File: config.mk
export PLATFORM = asap7
export DESIGN_NAME = vp_load_ctrl_flat
export DESIGN_NICKNAME = d
export VERILOG_FILES = /design/src/rtl/vp_load_ctrl_if.sv /design/src/rtl/vp_load_ctrl.sv /design/src/flat_wrapper.sv
export SDC_FILE = /design/constraint.sdc
export NUM_CORES = 1
export LEC_CHECK = 0
export BUFFER_PORTS_ARGS = -buffer_cell BUFx2_ASAP7_75t_R
export CAP_MARGIN = 30
export CORE_UTILIZATION = 40
export CORNER = WC
export DETAILED_ROUTE_END_ITERATION = 7
export PLACE_DENSITY = 0.75
export SLEW_MARGIN = 20
export SYNTH_ARGS = -nofsm -noshare
export SYNTH_HDL_FRONTEND = slang
export SYNTH_SLANG_ARGS = --single-unit
export TNS_END_PERCENT = 5
File: constraint.sdc
# times in ps, capacitances in fF
create_clock -name clk -period 423 [get_ports clk]
set_clock_uncertainty 10 [all_clocks]
set_input_delay 63.45 -clock clk [delete_from_list [all_inputs] [get_ports clk]]
set_output_delay 63.45 -clock clk [all_outputs]
set_load 10 [all_outputs]
File: src/rtl/vp_load_ctrl_if.sv
// Load-side bus between the MEM stage / predictor / D-cache and vp_load_ctrl.
// slave is the controller's view; master is the pipeline/environment view.
interface vp_load_ctrl_if #(
  parameter int ADDR_WIDTH = 32,
  parameter int DATA_WIDTH = 32
);
  logic                  ld_valid;
  logic [ADDR_WIDTH-1:0] ld_addr;
  logic                  ld_ready;
  logic                  vp_pred_valid;
  logic [DATA_WIDTH-1:0] vp_pred_data;
  logic                  spec_valid;
  logic [DATA_WIDTH-1:0] spec_data;
  logic                  mem_valid;
  logic [DATA_WIDTH-1:0] mem_data;
  logic                  flush;
  logic                  train_valid;
  logic [ADDR_WIDTH-1:0] train_addr;
  logic [DATA_WIDTH-1:0] train_data;
  logic                  recover_req;
  logic [DATA_WIDTH-1:0] recover_data;
  logic                  recover_ack;
  logic                  done;
  logic                  throttled;

  modport master (
    output ld_valid, ld_addr, vp_pred_valid, vp_pred_data,
           mem_valid, mem_data, flush, recover_ack,
    input  ld_ready, spec_valid, spec_data, train_valid, train_addr,
           train_data, recover_req, recover_data, done, throttled
  );

  modport slave (
    input  ld_valid, ld_addr, vp_pred_valid, vp_pred_data,
           mem_valid, mem_data, flush, recover_ack,
    output ld_ready, spec_valid, spec_data, train_valid, train_addr,
           train_data, recover_req, recover_data, done, throttled
  );
endinterface

File: src/rtl/vp_load_ctrl.sv
// Value-prediction load sequencer: speculative forward, verify/train, recovery, throttling.
// Optional VP_LOAD_CTRL_STATS_EN adds saturating stat_pred/stat_hit/stat_miss counters.
module vp_load_ctrl #(
  parameter int MISS_LIMIT = 3,
  parameter int COOLDOWN   = 64,
  parameter int CNT_WIDTH  = 16,
  parameter int ADDR_WIDTH = 32,
  parameter int DATA_WIDTH = 32
) (
  input  logic           clk,
  input  logic           rst_n,
  vp_load_ctrl_if.slave  bus
`ifdef VP_LOAD_CTRL_STATS_EN
  ,
  output logic [CNT_WIDTH-1:0] stat_pred,
  output logic [CNT_WIDTH-1:0] stat_hit,
  output logic [CNT_WIDTH-1:0] stat_miss
`endif
);

  localparam int MW = $clog2(MISS_LIMIT + 1);
  localparam int CW = $clog2(COOLDOWN + 1);

  if (MISS_LIMIT < 1 || COOLDOWN < 1 || CNT_WIDTH < 1) begin : g_bad_params
    $error("vp_load_ctrl: MISS_LIMIT, COOLDOWN and CNT_WIDTH must all be >= 1");
  end

  typedef enum logic [1:0] {IDLE, SPEC_WAIT, PLAIN_WAIT, RECOVER} state_t;

  state_t                state_q, state_d;
  logic [MW-1:0]         miss_cnt_q, miss_cnt_d;
  logic [CW-1:0]         cool_cnt_q, cool_cnt_d;
  logic                  drop_pending_q, drop_pending_d;
  logic [ADDR_WIDTH-1:0] addr_q, addr_d;
  logic [DATA_WIDTH-1:0] pred_q, pred_d;
  logic [DATA_WIDTH-1:0] rec_data_q, rec_data_d;

  logic throttled_i, ready_i, accept, take_pred;
  logic train_i, done_i, hit_evt, miss_evt;

  always_comb begin
    state_d        = state_q;
    miss_cnt_d     = miss_cnt_q;
    cool_cnt_d     = cool_cnt_q;
    drop_pending_d = drop_pending_q;
    addr_d         = addr_q;
    pred_d         = pred_q;
    rec_data_d     = rec_data_q;
    train_i        = 1'b0;
    done_i         = 1'b0;
    hit_evt        = 1'b0;
    miss_evt       = 1'b0;

    throttled_i = (cool_cnt_q != '0);
    ready_i     = (state_q == IDLE) && !drop_pending_q;
    // A flush in the accept cycle kills the load before it is tracked.
    accept      = bus.ld_valid && ready_i && !bus.flush;
    take_pred   = accept && bus.vp_pred_valid && !throttled_i;

    // Cooldown runs regardless of FSM state; expiry also forgives past misses.
    if (throttled_i) begin
      cool_cnt_d = cool_cnt_q - CW'(1);
      if (cool_cnt_q == CW'(1)) miss_cnt_d = '0;
    end

    case (state_q)
      IDLE: begin
        if (drop_pending_q) begin
          if (bus.mem_valid) drop_pending_d = 1'b0;
        end else if (accept) begin
          addr_d = bus.ld_addr;
          if (take_pred) begin
            pred_d  = bus.vp_pred_data;
            state_d = SPEC_WAIT;
          end else begin
            state_d = PLAIN_WAIT;
          end
        end
      end
      SPEC_WAIT: begin
        if (bus.flush) begin
          state_d        = IDLE;
          drop_pending_d = !bus.mem_valid;
        end else if (bus.mem_valid) begin
          train_i = 1'b1;
          if (bus.mem_data == pred_q) begin
            hit_evt    = 1'b1;
            done_i     = 1'b1;
            miss_cnt_d = '0;
            state_d    = IDLE;
          end else begin
            miss_evt   = 1'b1;
            rec_data_d = bus.mem_data;
            if (miss_cnt_q != MW'(MISS_LIMIT)) miss_cnt_d = miss_cnt_q + MW'(1);
            state_d    = RECOVER;
          end
        end
      end
      PLAIN_WAIT: begin
        if (bus.flush) begin
          state_d        = IDLE;
          drop_pending_d = !bus.mem_valid;
        end else if (bus.mem_valid) begin
          train_i = 1'b1;
          done_i  = 1'b1;
          state_d = IDLE;
        end
      end
      RECOVER: begin
        if (bus.recover_ack) state_d = IDLE;
      end
      default: state_d = IDLE;
    endcase

    if (miss_evt && miss_cnt_d == MW'(MISS_LIMIT)) cool_cnt_d = CW'(COOLDOWN);
  end

  always_ff @(posedge clk) begin
    if (!rst_n) begin
      state_q        <= IDLE;
      miss_cnt_q     <= '0;
      cool_cnt_q     <= '0;
      drop_pending_q <= 1'b0;
      addr_q         <= '0;
      pred_q         <= '0;
      rec_data_q     <= '0;
    end else begin
      state_q        <= state_d;
      miss_cnt_q     <= miss_cnt_d;
      cool_cnt_q     <= cool_cnt_d;
      drop_pending_q <= drop_pending_d;
      addr_q         <= addr_d;
      pred_q         <= pred_d;
      rec_data_q     <= rec_data_d;
    end
  end

  // Every output is forced low while reset is asserted.
  assign bus.ld_ready     = rst_n && ready_i;
  assign bus.spec_valid   = rst_n && take_pred;
  assign bus.spec_data    = (rst_n && take_pred) ? bus.vp_pred_data : '0;
  assign bus.train_valid  = rst_n && train_i;
  assign bus.train_addr   = (rst_n && train_i) ? addr_q : '0;
  assign bus.train_data   = (rst_n && train_i) ? bus.mem_data : '0;
  assign bus.recover_req  = rst_n && (state_q == RECOVER);
  assign bus.recover_data = rst_n ? rec_data_q : '0;
  assign bus.done         = rst_n && done_i;
  assign bus.throttled    = rst_n && throttled_i;

`ifdef VP_LOAD_CTRL_STATS_EN
  logic [CNT_WIDTH-1:0] stat_pred_q, stat_pred_d;
  logic [CNT_WIDTH-1:0] stat_hit_q, stat_hit_d;
  logic [CNT_WIDTH-1:0] stat_miss_q, stat_miss_d;

  always_comb begin
    stat_pred_d = stat_pred_q;
    stat_hit_d  = stat_hit_q;
    stat_miss_d = stat_miss_q;
    if (take_pred && stat_pred_q != '1) stat_pred_d = stat_pred_q + CNT_WIDTH'(1);
    if (hit_evt   && stat_hit_q  != '1) stat_hit_d  = stat_hit_q  + CNT_WIDTH'(1);
    if (miss_evt  && stat_miss_q != '1) stat_miss_d = stat_miss_q + CNT_WIDTH'(1);
  end

  always_ff @(posedge clk) begin
    if (!rst_n) begin
      stat_pred_q <= '0;
      stat_hit_q  <= '0;
      stat_miss_q <= '0;
    end else begin
      stat_pred_q <= stat_pred_d;
      stat_hit_q  <= stat_hit_d;
      stat_miss_q <= stat_miss_d;
    end
  end

  assign stat_pred = rst_n ? stat_pred_q : '0;
  assign stat_hit  = rst_n ? stat_hit_q  : '0;
  assign stat_miss = rst_n ? stat_miss_q : '0;
`endif

endmodule

File: src/flat_wrapper.sv
// flat-port wrapper written by rule: the top's interface ports become plain ports
module vp_load_ctrl_flat 
#(
  parameter int MISS_LIMIT = 3,
  parameter int COOLDOWN   = 64,
  parameter int CNT_WIDTH  = 16,
  parameter int ADDR_WIDTH = 32,
  parameter int DATA_WIDTH = 32
)
  (clk, rst_n, bus_ld_valid, bus_ld_addr, bus_vp_pred_valid, bus_vp_pred_data, bus_mem_valid, bus_mem_data, bus_flush, bus_recover_ack, bus_ld_ready, bus_spec_valid, bus_spec_data, bus_train_valid, bus_train_addr, bus_train_data, bus_recover_req, bus_recover_data, bus_done, bus_throttled);
  vp_load_ctrl_if #(.ADDR_WIDTH(ADDR_WIDTH), .DATA_WIDTH(DATA_WIDTH)) bus_i ();
  input  logic clk;
  input  logic rst_n;
  input wire logic [$bits(bus_i.ld_valid)-1:0] bus_ld_valid;
  input wire logic [$bits(bus_i.ld_addr)-1:0] bus_ld_addr;
  input wire logic [$bits(bus_i.vp_pred_valid)-1:0] bus_vp_pred_valid;
  input wire logic [$bits(bus_i.vp_pred_data)-1:0] bus_vp_pred_data;
  input wire logic [$bits(bus_i.mem_valid)-1:0] bus_mem_valid;
  input wire logic [$bits(bus_i.mem_data)-1:0] bus_mem_data;
  input wire logic [$bits(bus_i.flush)-1:0] bus_flush;
  input wire logic [$bits(bus_i.recover_ack)-1:0] bus_recover_ack;
  output wire logic [$bits(bus_i.ld_ready)-1:0] bus_ld_ready;
  output wire logic [$bits(bus_i.spec_valid)-1:0] bus_spec_valid;
  output wire logic [$bits(bus_i.spec_data)-1:0] bus_spec_data;
  output wire logic [$bits(bus_i.train_valid)-1:0] bus_train_valid;
  output wire logic [$bits(bus_i.train_addr)-1:0] bus_train_addr;
  output wire logic [$bits(bus_i.train_data)-1:0] bus_train_data;
  output wire logic [$bits(bus_i.recover_req)-1:0] bus_recover_req;
  output wire logic [$bits(bus_i.recover_data)-1:0] bus_recover_data;
  output wire logic [$bits(bus_i.done)-1:0] bus_done;
  output wire logic [$bits(bus_i.throttled)-1:0] bus_throttled;
  assign bus_i.ld_valid = bus_ld_valid;
  assign bus_i.ld_addr = bus_ld_addr;
  assign bus_i.vp_pred_valid = bus_vp_pred_valid;
  assign bus_i.vp_pred_data = bus_vp_pred_data;
  assign bus_i.mem_valid = bus_mem_valid;
  assign bus_i.mem_data = bus_mem_data;
  assign bus_i.flush = bus_flush;
  assign bus_i.recover_ack = bus_recover_ack;
  assign bus_ld_ready = bus_i.ld_ready;
  assign bus_spec_valid = bus_i.spec_valid;
  assign bus_spec_data = bus_i.spec_data;
  assign bus_train_valid = bus_i.train_valid;
  assign bus_train_addr = bus_i.train_addr;
  assign bus_train_data = bus_i.train_data;
  assign bus_recover_req = bus_i.recover_req;
  assign bus_recover_data = bus_i.recover_data;
  assign bus_done = bus_i.done;
  assign bus_throttled = bus_i.throttled;
  vp_load_ctrl #(.MISS_LIMIT(MISS_LIMIT), .COOLDOWN(COOLDOWN), .CNT_WIDTH(CNT_WIDTH), .ADDR_WIDTH(ADDR_WIDTH), .DATA_WIDTH(DATA_WIDTH)) u_core (.clk(clk), .rst_n(rst_n), .bus(bus_i));
endmodule
==> results.md, run 1 <==
- RSZ-0062 raised after global routing: yes
- Crit end category: output pin
- Crit path kind: register to output pin
- Hold Path Depth: 3
- Area of the multi-input gates: 43.2 um^2
- Sequential share of the synthesized area: 38.8%
- Setup WS post-layout: -161 ps
- M3 routed WL: 1080 um
- Mean area per synthesized cell: 0.129 um^2
- Post-DP Area: 107 um^2
- Clk pwr share: 17.8%
- Number of nets with antenna violations after routing: 0
- Worst EP arrival: 510 ps
- CTS H-tree depth: 3
- Synth area leader: DFFHQNx1
- CP Max Fanout: 7
- Setup_tns: -15450 ps
- Reg clk slew, reported paths: 53 ps
- Register Area: 31.5 um^2
- Initial Util: 40.8%
- Fin cells: 1073
- Gate count after technology mapping: 630
- Post-DP HPWL: 1670 um
- I/O pin total: 237
- Chip Width: 16.3 um
- Initial DRT Pass Iterations: 4
- # setup viols final: 156
- Min cycle time layout: 584 ps
- Power Internal: 0.511 mW
- Maximum clock frequency: 1710 MHz
- Pre-CTS WS: -77.7 ps
- Number of antenna cells inserted: 0
- Mapped Nets: 733
- Placed cells: 1011
- Hold Slack: 4.27 ps
- Detailed-route wire length per cell: 2.13 um
- Root buffer selected by CTS: BUFx4
- Outcome: complete, but fails checks
- Worst path required time: 350 ps
- Core Footprint: 199 um^2
- Slew HR: 47.4%
- Largest net degree at the start of global routing: 65
- Commonest non-fill, non-tap cell in the layout: BUFx2
- Tightest Hold Check Type: input port to register
- Sink Count: 108
- Die area: 264 um^2
- Ranking of synthesized cells by area: DFFHQNx1 39%, NOR2x1 7.3%, BUFx2 6.9%, XOR2x2 6.7%, AND4x1 5.8%
- Worst-skew pair later-pin latency: 102 ps
- CTS max path bufs: 2
- Synth Register Bits: 108
- Chip height: 16.3 um
- WL M4: 265 um
- Share of post-route cells with drive strength above 1: 61.5%
- Vias in the first global route: 6702
- Area Overhead vs Synth: 49.8%
- Yosys cell types: 28
- CTS buffer count: 9
- Sw Share: 34.5%
- Fin crit share: 138%
- WL final: 2280 um
- Power per cell area: 6430 nW/um^2
- Layout Utilization: 61.0%
- Final hold violations: 0
- Critical Path Start Type: register
- Top cell type's share of synthesized area: 38.8%
- Synthesized cell area: 81.3 um^2
- Total Power: 0.783 mW
- Detailed Route Iter0 Violations: 125
- Worst slew pin tran: 168 ps
- DRT M2 WL: 754 um
- Failing checks: setup timing
- Finished Cell Area: 122 um^2
- Grt ovf: 0
- Most frequent cells in the layout: 264 x BUFx2, 108 x DFFHQNx1, 68 x BUFx4f
- Vias post-DR: 6900
- Remaining DRCs: 0
- FF-to-FF path depth: 9
- GRT Util Overall: 10.3%
- First-pass GRT wire length: 3420 um
- CTS tree: built
- Sw Pwr: 0.270 mW
- Comb power frac: 42.1%
- Port Buf Inserts: 236
- Flop pwr share: 40.2%
- Fin. max-slew vios: 0
- # nets final: 1067
- Row count: 52
- Peak supply drop: 2.47 mV
- Placer Congestion: 0.575
- Pleak: 2200 nW
- Yosys Warn Count: 1
- Fillers: 879
- Via-to-Cell Ratio: 6.43
- Max Cap Violations: 0
## critical path: stages (launching register included)
cell and delay, ps:
DFFHQNx1 88, INVx1 19, OR5x1 77, OR3x1 62
NOR2x2 47, BUFx6f 47, AND2x4 33, BUFx6f 34
## cell usage after synthesis
library cell / instances
OAI21x1: 1
INVx2: 1
DFFHQNx1: 108
AND5x1: 1
AO21x2: 29
AO21x1: 41
AOI21x1: 2
NAND2x1: 39
XNOR2x2: 2
OR3x1: 3
BUFx2: 77
AND4x1: 46
OA21x2: 2
OA211x2: 35
AOI22x1: 1
AND2x2: 10
AO32x1: 2
AND2x4: 29
OR5x1: 1
INVx1: 44
NAND3x1: 2
BUFx3: 3
BUFx6f: 3
MAJx2: 2
AND3x1: 43
NOR2x2: 1
XOR2x2: 34
NOR2x1: 68
## power by group through the flow
stage	combinational, mW	sequential (mW)	clock, mW
2_1_floorplan	0.241	0.326	0
3_3_place_gp	0.295	0.325	0
3_5_place_dp	0.296	0.326	0
4_1_cts	0.325	0.315	0.140
5_1_grt	0.341	0.316	0.147
6_report	0.329	0.315	0.139
## state kept, by name, indices dropped and copies added (netlist names)
register               flops
u_core.pred_q             32
u_core.addr_q             32
u_core.state_q             2
u_core.rec_data_q         32
u_core.drop_pending_q      1
u_core.cool_cnt_q          7
u_core.miss_cnt_q          2
## worst paths after layout
| path | slack (ps) | startpoint | to |
|---|---|---|---|
| hold / removal | 4 | bus_vp_pred_data[4] | u_core.pred_q[4] |
| setup / recovery | -161 | u_core.drop_pending_q | bus_spec_data[31] |
| setup reg to reg | -58 | u_core.drop_pending_q | u_core.pred_q[13] |
| hold reg to reg | 97 | u_core.rec_data_q[29] | u_core.rec_data_q[29] |
## logic make-up (layout without fill, tap and decap cells)
group / count (synthesis) / after routing / share of synthesized area [%]
buffers and inverters: 128 / 467 / 10.2
DFF: 108 / 108 / 38.8
xor gates and xnor gates: 36 / 36 / 7.10
adders and majority gates: 2 / 2 / 0.323
and+or+nand+nor: 243 / 243 / 29.4
AOI/OAI and AO/OA: 113 / 113 / 14.2
## per-layer routing
metal | track usage [%] | vias up | part of all wire [%]
M3 | 20.7 | 469 | 47
M4 | 5.30 | 177 | 12
M1 | - | 2734 | -
M7 | 0 | - | 0
M6 | 0 | 0 | 0
M2 | 19.7 | 3520 | 33
M5 | 4.97 | 0 | 7.9
## layout make-up
type	instances	area share, %
clock inverter	4	0.539
sequential	108	25.9
clock buffer	12	1.19
tap	104	2.49
multi-input combinational	394	35.5
inverter	45	1.68
timing repair buffer	406	32.7
## what timing repair did
item	in CTS	in global routing
endpoints found under the hold margin	32	3
gates resized for setup	298	12
hold buffers	32	3
pin swaps	23	11
setup buffers	6	4
setup endpoints to repair	195	191
gates cloned	1	0
Power figures use the tool's default switching activity.
==> run 2: changes to the inputs <==
PLACE_DENSITY = 0.72   (was 0.75)
clock period = 650 ps   (was 423 ps; I/O delays follow)
==> results.md, run 2 (synthesis gave the netlist of run 1 again) <==
- Detailed-route wire length per cell: 2.13 um (about the same)
- Grt ovf: 0 (unchanged)
- I/O pin total: 237 (unchanged)
- CTS tree: built
- Critical Path Start Type: register
- GR peak layer: M2
- Detailed Route Iter0 Violations: 161 (+29%)
- Post-DP HPWL: 1470 um (-12%)
- CP Max Fanout: 34 (+27)
- Worst path required time: 543 ps (+193 ps)
- Placed cells: 904 (-11%)
- Number of nets with antenna violations after routing: 0 (unchanged)
- Chip height: 16.3 um (unchanged)
- Post-DP Area: 96.7 um^2 (-9.4%)
- Via-to-Cell Ratio: 6.61 (+2.8%)
- Commonest non-fill, non-tap cell in the layout: BUFx2
- Root buffer selected by CTS: BUFx4
- Peak supply drop: 1.57 mV (-36%)
- Vias post-DR: 6148 (-11%)
- FF-to-FF path depth: 7 (-2)
- Flop2flop setup slack: 182 ps (+240 ps)
- Max Cap Violations: 0 (unchanged)
- Initial DRT Pass Iterations: 4 (unchanged)
- Worst EP arrival: 530 ps (+19 ps)
- Share of post-route cells with drive strength above 1: 51.8% (-9.7 points)
- Regs by FF count: u_core.addr_q x32, u_core.pred_q x32, u_core.rec_data_q x32
- Port Buf Inserts: 236 (unchanged)
- Initial Util: 40.8% (unchanged)
- Placer Congestion: 0.557 (-3.0%)
- # nets final: 924 (-13%)
- Worst flop-to-flop path startpoint: u_core.pred_q[14]
- RSZ-0062 raised after global routing: yes
- Min-delay src: bus_ld_addr[27]
- FF-to-FF End: u_core.miss_cnt_q[0]
- Min cycle time layout: 637 ps
- Area Overhead vs Synth: 27.4%
- Worst Hold Path EP: u_core.addr_q[27]
- WL final: 1980 um (-13%)
- Chip Width: 16.3 um (unchanged)
- Die area: 264 um^2 (unchanged)
- CTS buffer count: 9 (unchanged)
- Crit path kind: register to output pin
- Power per cell area: 4740 nW/um^2 (-26%)
- CTS max path bufs: 2 (unchanged)
- Most frequent cells in the layout: 162 x BUFx2, 108 x DFFHQNx1, 68 x NOR2x1
- M4 usage: 5.37% (+0.074 points)
- Finished Cell Area: 104 um^2 (-15%)
- CTS Hold Bufs: 0 (-100%)
- Number of antenna cells inserted: 0 (unchanged)
- Reg clk slew, reported paths: 49 ps (-4 ps)
- Remaining DRCs: 0 (unchanged)
- # setup viols final: 0 (-100%)
- Global routing usage on M2: 18.8% (-0.98 points)
- Tightest Hold Check Type: input port to register
- Vias in the first global route: 5848 (-13%)
- Final hold violations: 0 (unchanged)
- Fillers: 982 (+12%)
- First-pass GRT wire length: 2990 um (-12%)
- Hold Path Depth: 2 (-1)
- Slew HR: 31.6% (-16 points)
- Maximum clock frequency: 1570 MHz
- Core Footprint: 199 um^2 (unchanged)
- CTS H-tree depth: 3 (unchanged)
- Pleak: 1660 nW (-25%)
- GRT Util Overall: 8.86% (-1.5 points)
- Fin cells: 930 (-13%)
- Largest net degree at the start of global routing: 67 (+3.1%)
- Sink Count: 108 (unchanged)
- Crit end category: output pin
- Worst-skew pair later-pin latency: 100 ps (-2 ps)
- Row count: 52 (unchanged)
- Fin crit share: 98.0%
- Fin. max-slew vios: 0 (unchanged)
- Outcome: finished clean
- GR Util M3: 16.0% (-4.7 points)
- Worst slew pin tran: 219 ps (+50.3 ps)
==> run 2: cell types whose count changed in the layout (fill, tap and decap cells not counted), sizes merged <==
cell and change:
BUF -141, INV -2
==> run 2: cell type report <==
cell class	instances	area (um^2)	share of cell area [%]
well taps	104	3.03	2.93
flip-flops and latches	108	31.5	30.4
repair buffers	263	22.5	21.8
inverters	45	2.01	1.94
clock buffers	14	2.19	2.11
multi-input cells	394	41.9	40.4
clock inverters	2	0.394	0.380
==> run 2: through the flow <==
stage	utilization (%)	hold WS, ps	power, mW	TNS, ps	setup slack [ps]
global route	51.9	19.7	0.506	-116	-8.09
global placement	48.5	94.6	0.381	0	48.4
floorplan	-	91.3	0.362	0	118
CTS	50.8	25.9	0.486	-99.0	-5.05
detailed placement	48.5	96.4	0.381	0	46.4
finish	51.9	29.1	0.490	0	12.8
==> run 2: where the power goes <==
group          internal, mW  switching [mW]
Combinational        0.0843          0.0960
Clock                0.0536          0.0516
Sequential            0.189          0.0139
==> run 2: worst max path at each step <==
stage	start	to	cells after the start
after floorplan	u_core.state_q[0]	bus_done	6
after global placement	bus_flush	bus_spec_data[18]	7
after detailed placement	bus_flush	bus_spec_data[12]	7
after CTS	u_core.state_q[0]	bus_train_data[11]	6
after global routing	u_core.state_q[0]	bus_spec_data[31]	8
final	u_core.state_q[0]	bus_train_addr[17]	7
==> run 2: critical path: stages (launching register included) <==
cell      delay, ps
DFFHQNx1         94
BUFx2            55
XOR2x2           59
AND3x1           49
NAND2x1          21
BUFx6f           49
NOR2x1           28
BUFx3            53
==> run 2: per-layer routing <==
layer	part of all wire (%)	wire length, um
M7	0	0
M6	0	0
M5	5.0	99
M4	14	284
M3	44	871
M2	37	724
==> run 2: timing repair <==
| action | in CTS | in global routing |
|---|---|---|
| cloned | 1 | 0 |
| pin swaps | 1 | 2 |
| setup buffers | 8 | 1 |
| resized for setup | 54 | 96 |
| endpoints found under the setup margin | 71 | 97 |
==> run 3: changes to the inputs <==
CORE_UTILIZATION = 51   (was 40)
PLACE_DENSITY = 0.87   (was 0.72)
==> results.md, run 3 (synthesis gave the netlist of run 1 again) <==
- Outcome: finished clean
- Max Cap Violations: 0 (unchanged)
- Fin crit share: 98.4% (+0.41 points)
- Flop pwr share: 39.1% (-2.4 points)
- CTS H-tree depth: 3 (unchanged)
- Comb power frac: 35.6% (-1.4 points)
- Maximum clock frequency: 1560 MHz (-0.41%)
- Initial Util: 52.0% (+11 points)
- First-pass GRT wire length: 2950 um (-1.5%)
- Port Buf Inserts: 236 (unchanged)
- Remaining DRCs: 0 (unchanged)
- Commonest non-fill, non-tap cell in the layout: BUFx2
- Sink Count: 108 (unchanged)
- Slew HR: 32.1% (+0.48 points)
- Detailed Route Iter0 Violations: 154 (-4.3%)
- CTS buffer count: 9 (unchanged)
- I/O pin total: 237 (unchanged)
- Placer Congestion: 0.588 (+5.4%)
- Vias in the first global route: 5892 (+0.75%)
- FF-to-FF path depth: 7 (unchanged)
- Total Power: 0.521 mW (+6.3%)
- Chip height: 14.6 um (-10%)
- Row count: 46 (-12%)
- Number of nets with antenna violations after routing: 0 (unchanged)
- Reg clk slew, reported paths: 49 ps (about the same)
- Grt ovf: 0 (unchanged)
- Power Internal: 0.355 mW (+8.6%)
- Die area: 214 um^2 (-19%)
- Number of antenna cells inserted: 0 (unchanged)
- Pleak: 1670 nW (+0.40%)
- Sw Share: 31.5% (-1.4 points)
- Register Area: 31.5 um^2 (unchanged)
- Via-to-Cell Ratio: 6.78 (+2.5%)
- Share of post-route cells with drive strength above 1: 52.3% (+0.48 points)
- Setup WS post-layout: 10.2 ps (-2.64 ps)
- Worst-skew pair later-pin latency: 99 ps (about the same)
- Fin. max-slew vios: 0 (unchanged)
- Clk pwr share: 25.3% (+3.8 points)
- Critical Path Start Type: register
- WL final: 2000 um (+0.96%)
- # setup viols final: 0 (unchanged)
- Vias post-DR: 6235 (+1.4%)
- Chip Width: 14.6 um (-10%)
- RSZ-0062 raised after global routing: yes
- Area of the multi-input gates: 41.9 um^2 (about the same)
- GRT Util Overall: 10.9% (+2.1 points)
- Min cycle time layout: 640 ps (+2.64 ps)
- Most frequent cells in the layout: 187 x BUFx2, 108 x DFFHQNx1, 68 x NOR2x1
- CTS max path bufs: 2 (unchanged)
- Initial DRT Pass Iterations: 4 (unchanged)
- Post-DP Area: 96.4 um^2 (-0.30%)
- Post-DP HPWL: 1480 um (+0.39%)
- Tightest Hold Check Type: input port to register
- Area Overhead vs Synth: 27.9%
- Largest net degree at the start of global routing: 67 (unchanged)
- Worst path required time: 543 ps (about the same)
- Regs by FF count: u_core.addr_q x32, u_core.pred_q x32, u_core.rec_data_q x32
- Core Footprint: 156 um^2 (-22%)
- Sw Pwr: 0.164 mW (+1.7%)
- Fillers: 717 (-27%)
- Worst slew pin tran: 217 ps (-1.54 ps)
- CP Max Fanout: 6 (-82%)
- Fin cells: 920 (-1.1%)
- Root buffer selected by CTS: BUFx4
- Final hold violations: 0 (unchanged)
- Power per cell area: 5020 nW/um^2 (+5.9%)
- Worst EP arrival: 532 ps (+3 ps)
- CTS tree: built
- Placed cells: 893 (-1.2%)
- Finished Cell Area: 104 um^2 (+0.38%)
- Crit path kind: register to output pin
- Detailed-route wire length per cell: 2.17 um (+2.1%)
- # nets final: 926 (+0.22%)
- Flop2flop setup slack: 146 ps (-36 ps)
- Crit end category: output pin
- Pre-CTS WS: 45.1 ps (-1.26 ps)
- Peak supply drop: 1.79 mV (+14%)
- Hold Path Depth: 2 (unchanged)
[run 3: changes by cell type in the layout (fill, tap and decap cells not counted), moves of 2 or more]
| cell | before | now |
|---|---|---|
| BUFx3 | 65 | 37 |
| BUFx2 | 162 | 187 |
| BUFx4f | 12 | 17 |
| BUFx10 | 1 | 3 |
| BUFx24 | 2 | 4 |
| BUFx6f | 23 | 21 |
[run 3: layer usage]
layer / wire length (um) / GRT usage (%) / up-vias
M3: 941 / 20.7 / 500
M5: 130 / 5.02 / 0
M2: 636 / 22.6 / 3148
M7: 0 / 0 / -
M1: - / - / 2451
M4: 291 / 5.36 / 136
M6: 0 / 0 / 0
[run 3: layout make-up]
| type | count | area share (%) |
|---|---|---|
| multi-input cells | 394 | 40.3 |
| flip-flops and latches | 108 | 30.3 |
| repair buffers | 265 | 21.8 |
| clock buffers | 16 | 3.07 |
| well taps | 92 | 2.58 |
| inverters | 45 | 1.95 |
[run 3: worst paths after layout]
check | end | from
worst max register to register | u_core.miss_cnt_q[0] | u_core.pred_q[15]
worst min register to register | u_core.pred_q[0] | u_core.pred_q[0]
worst max-delay path | bus_spec_data[31] | u_core.cool_cnt_q[4]
worst min-delay path | u_core.addr_q[25] | bus_ld_addr[25]
[run 3: repair_timing]
item | 4_1_cts | 5_1_grt
resized for setup | 41 | 100
setup buffers | 4 | 6
endpoints found under the setup margin | 94 | 94
hold buffers | 0 | 0
gates cloned | 0 | 1
pin swaps | 1 | 4
[run 3: power groups by stage]
| stage | Combinational [mW] | Sequential, mW | Clock, mW |
|---|---|---|---|
| after global routing | 0.192 | 0.205 | 0.137 |
| after CTS | 0.175 | 0.203 | 0.132 |
| after global placement | 0.170 | 0.210 | 0 |
| after detailed placement | 0.171 | 0.210 | 0 |
| final | 0.186 | 0.204 | 0.132 |
| after floorplan | 0.152 | 0.210 | 0 |
[run 3: critical path, stage by stage (launching register included)]
cell and delay [ps]:
DFFHQNx1 93, AND5x2 77, NAND3x2 22, OR3x2 68
NOR2x2 49, BUFx6f 45, AND2x2 37, BUFx6f 37
[run 3: metrics by stage]
stage	setup TNS, ps	util [%]	hold slack [ps]
2_1_floorplan	0	-	91.3
5_1_grt	-118	66.5	21.4
6_report	0	66.5	30.0
4_1_cts	-173	64.4	27.7
3_3_place_gp	0	61.7	93.3
3_5_place_dp	0	61.7	93.7
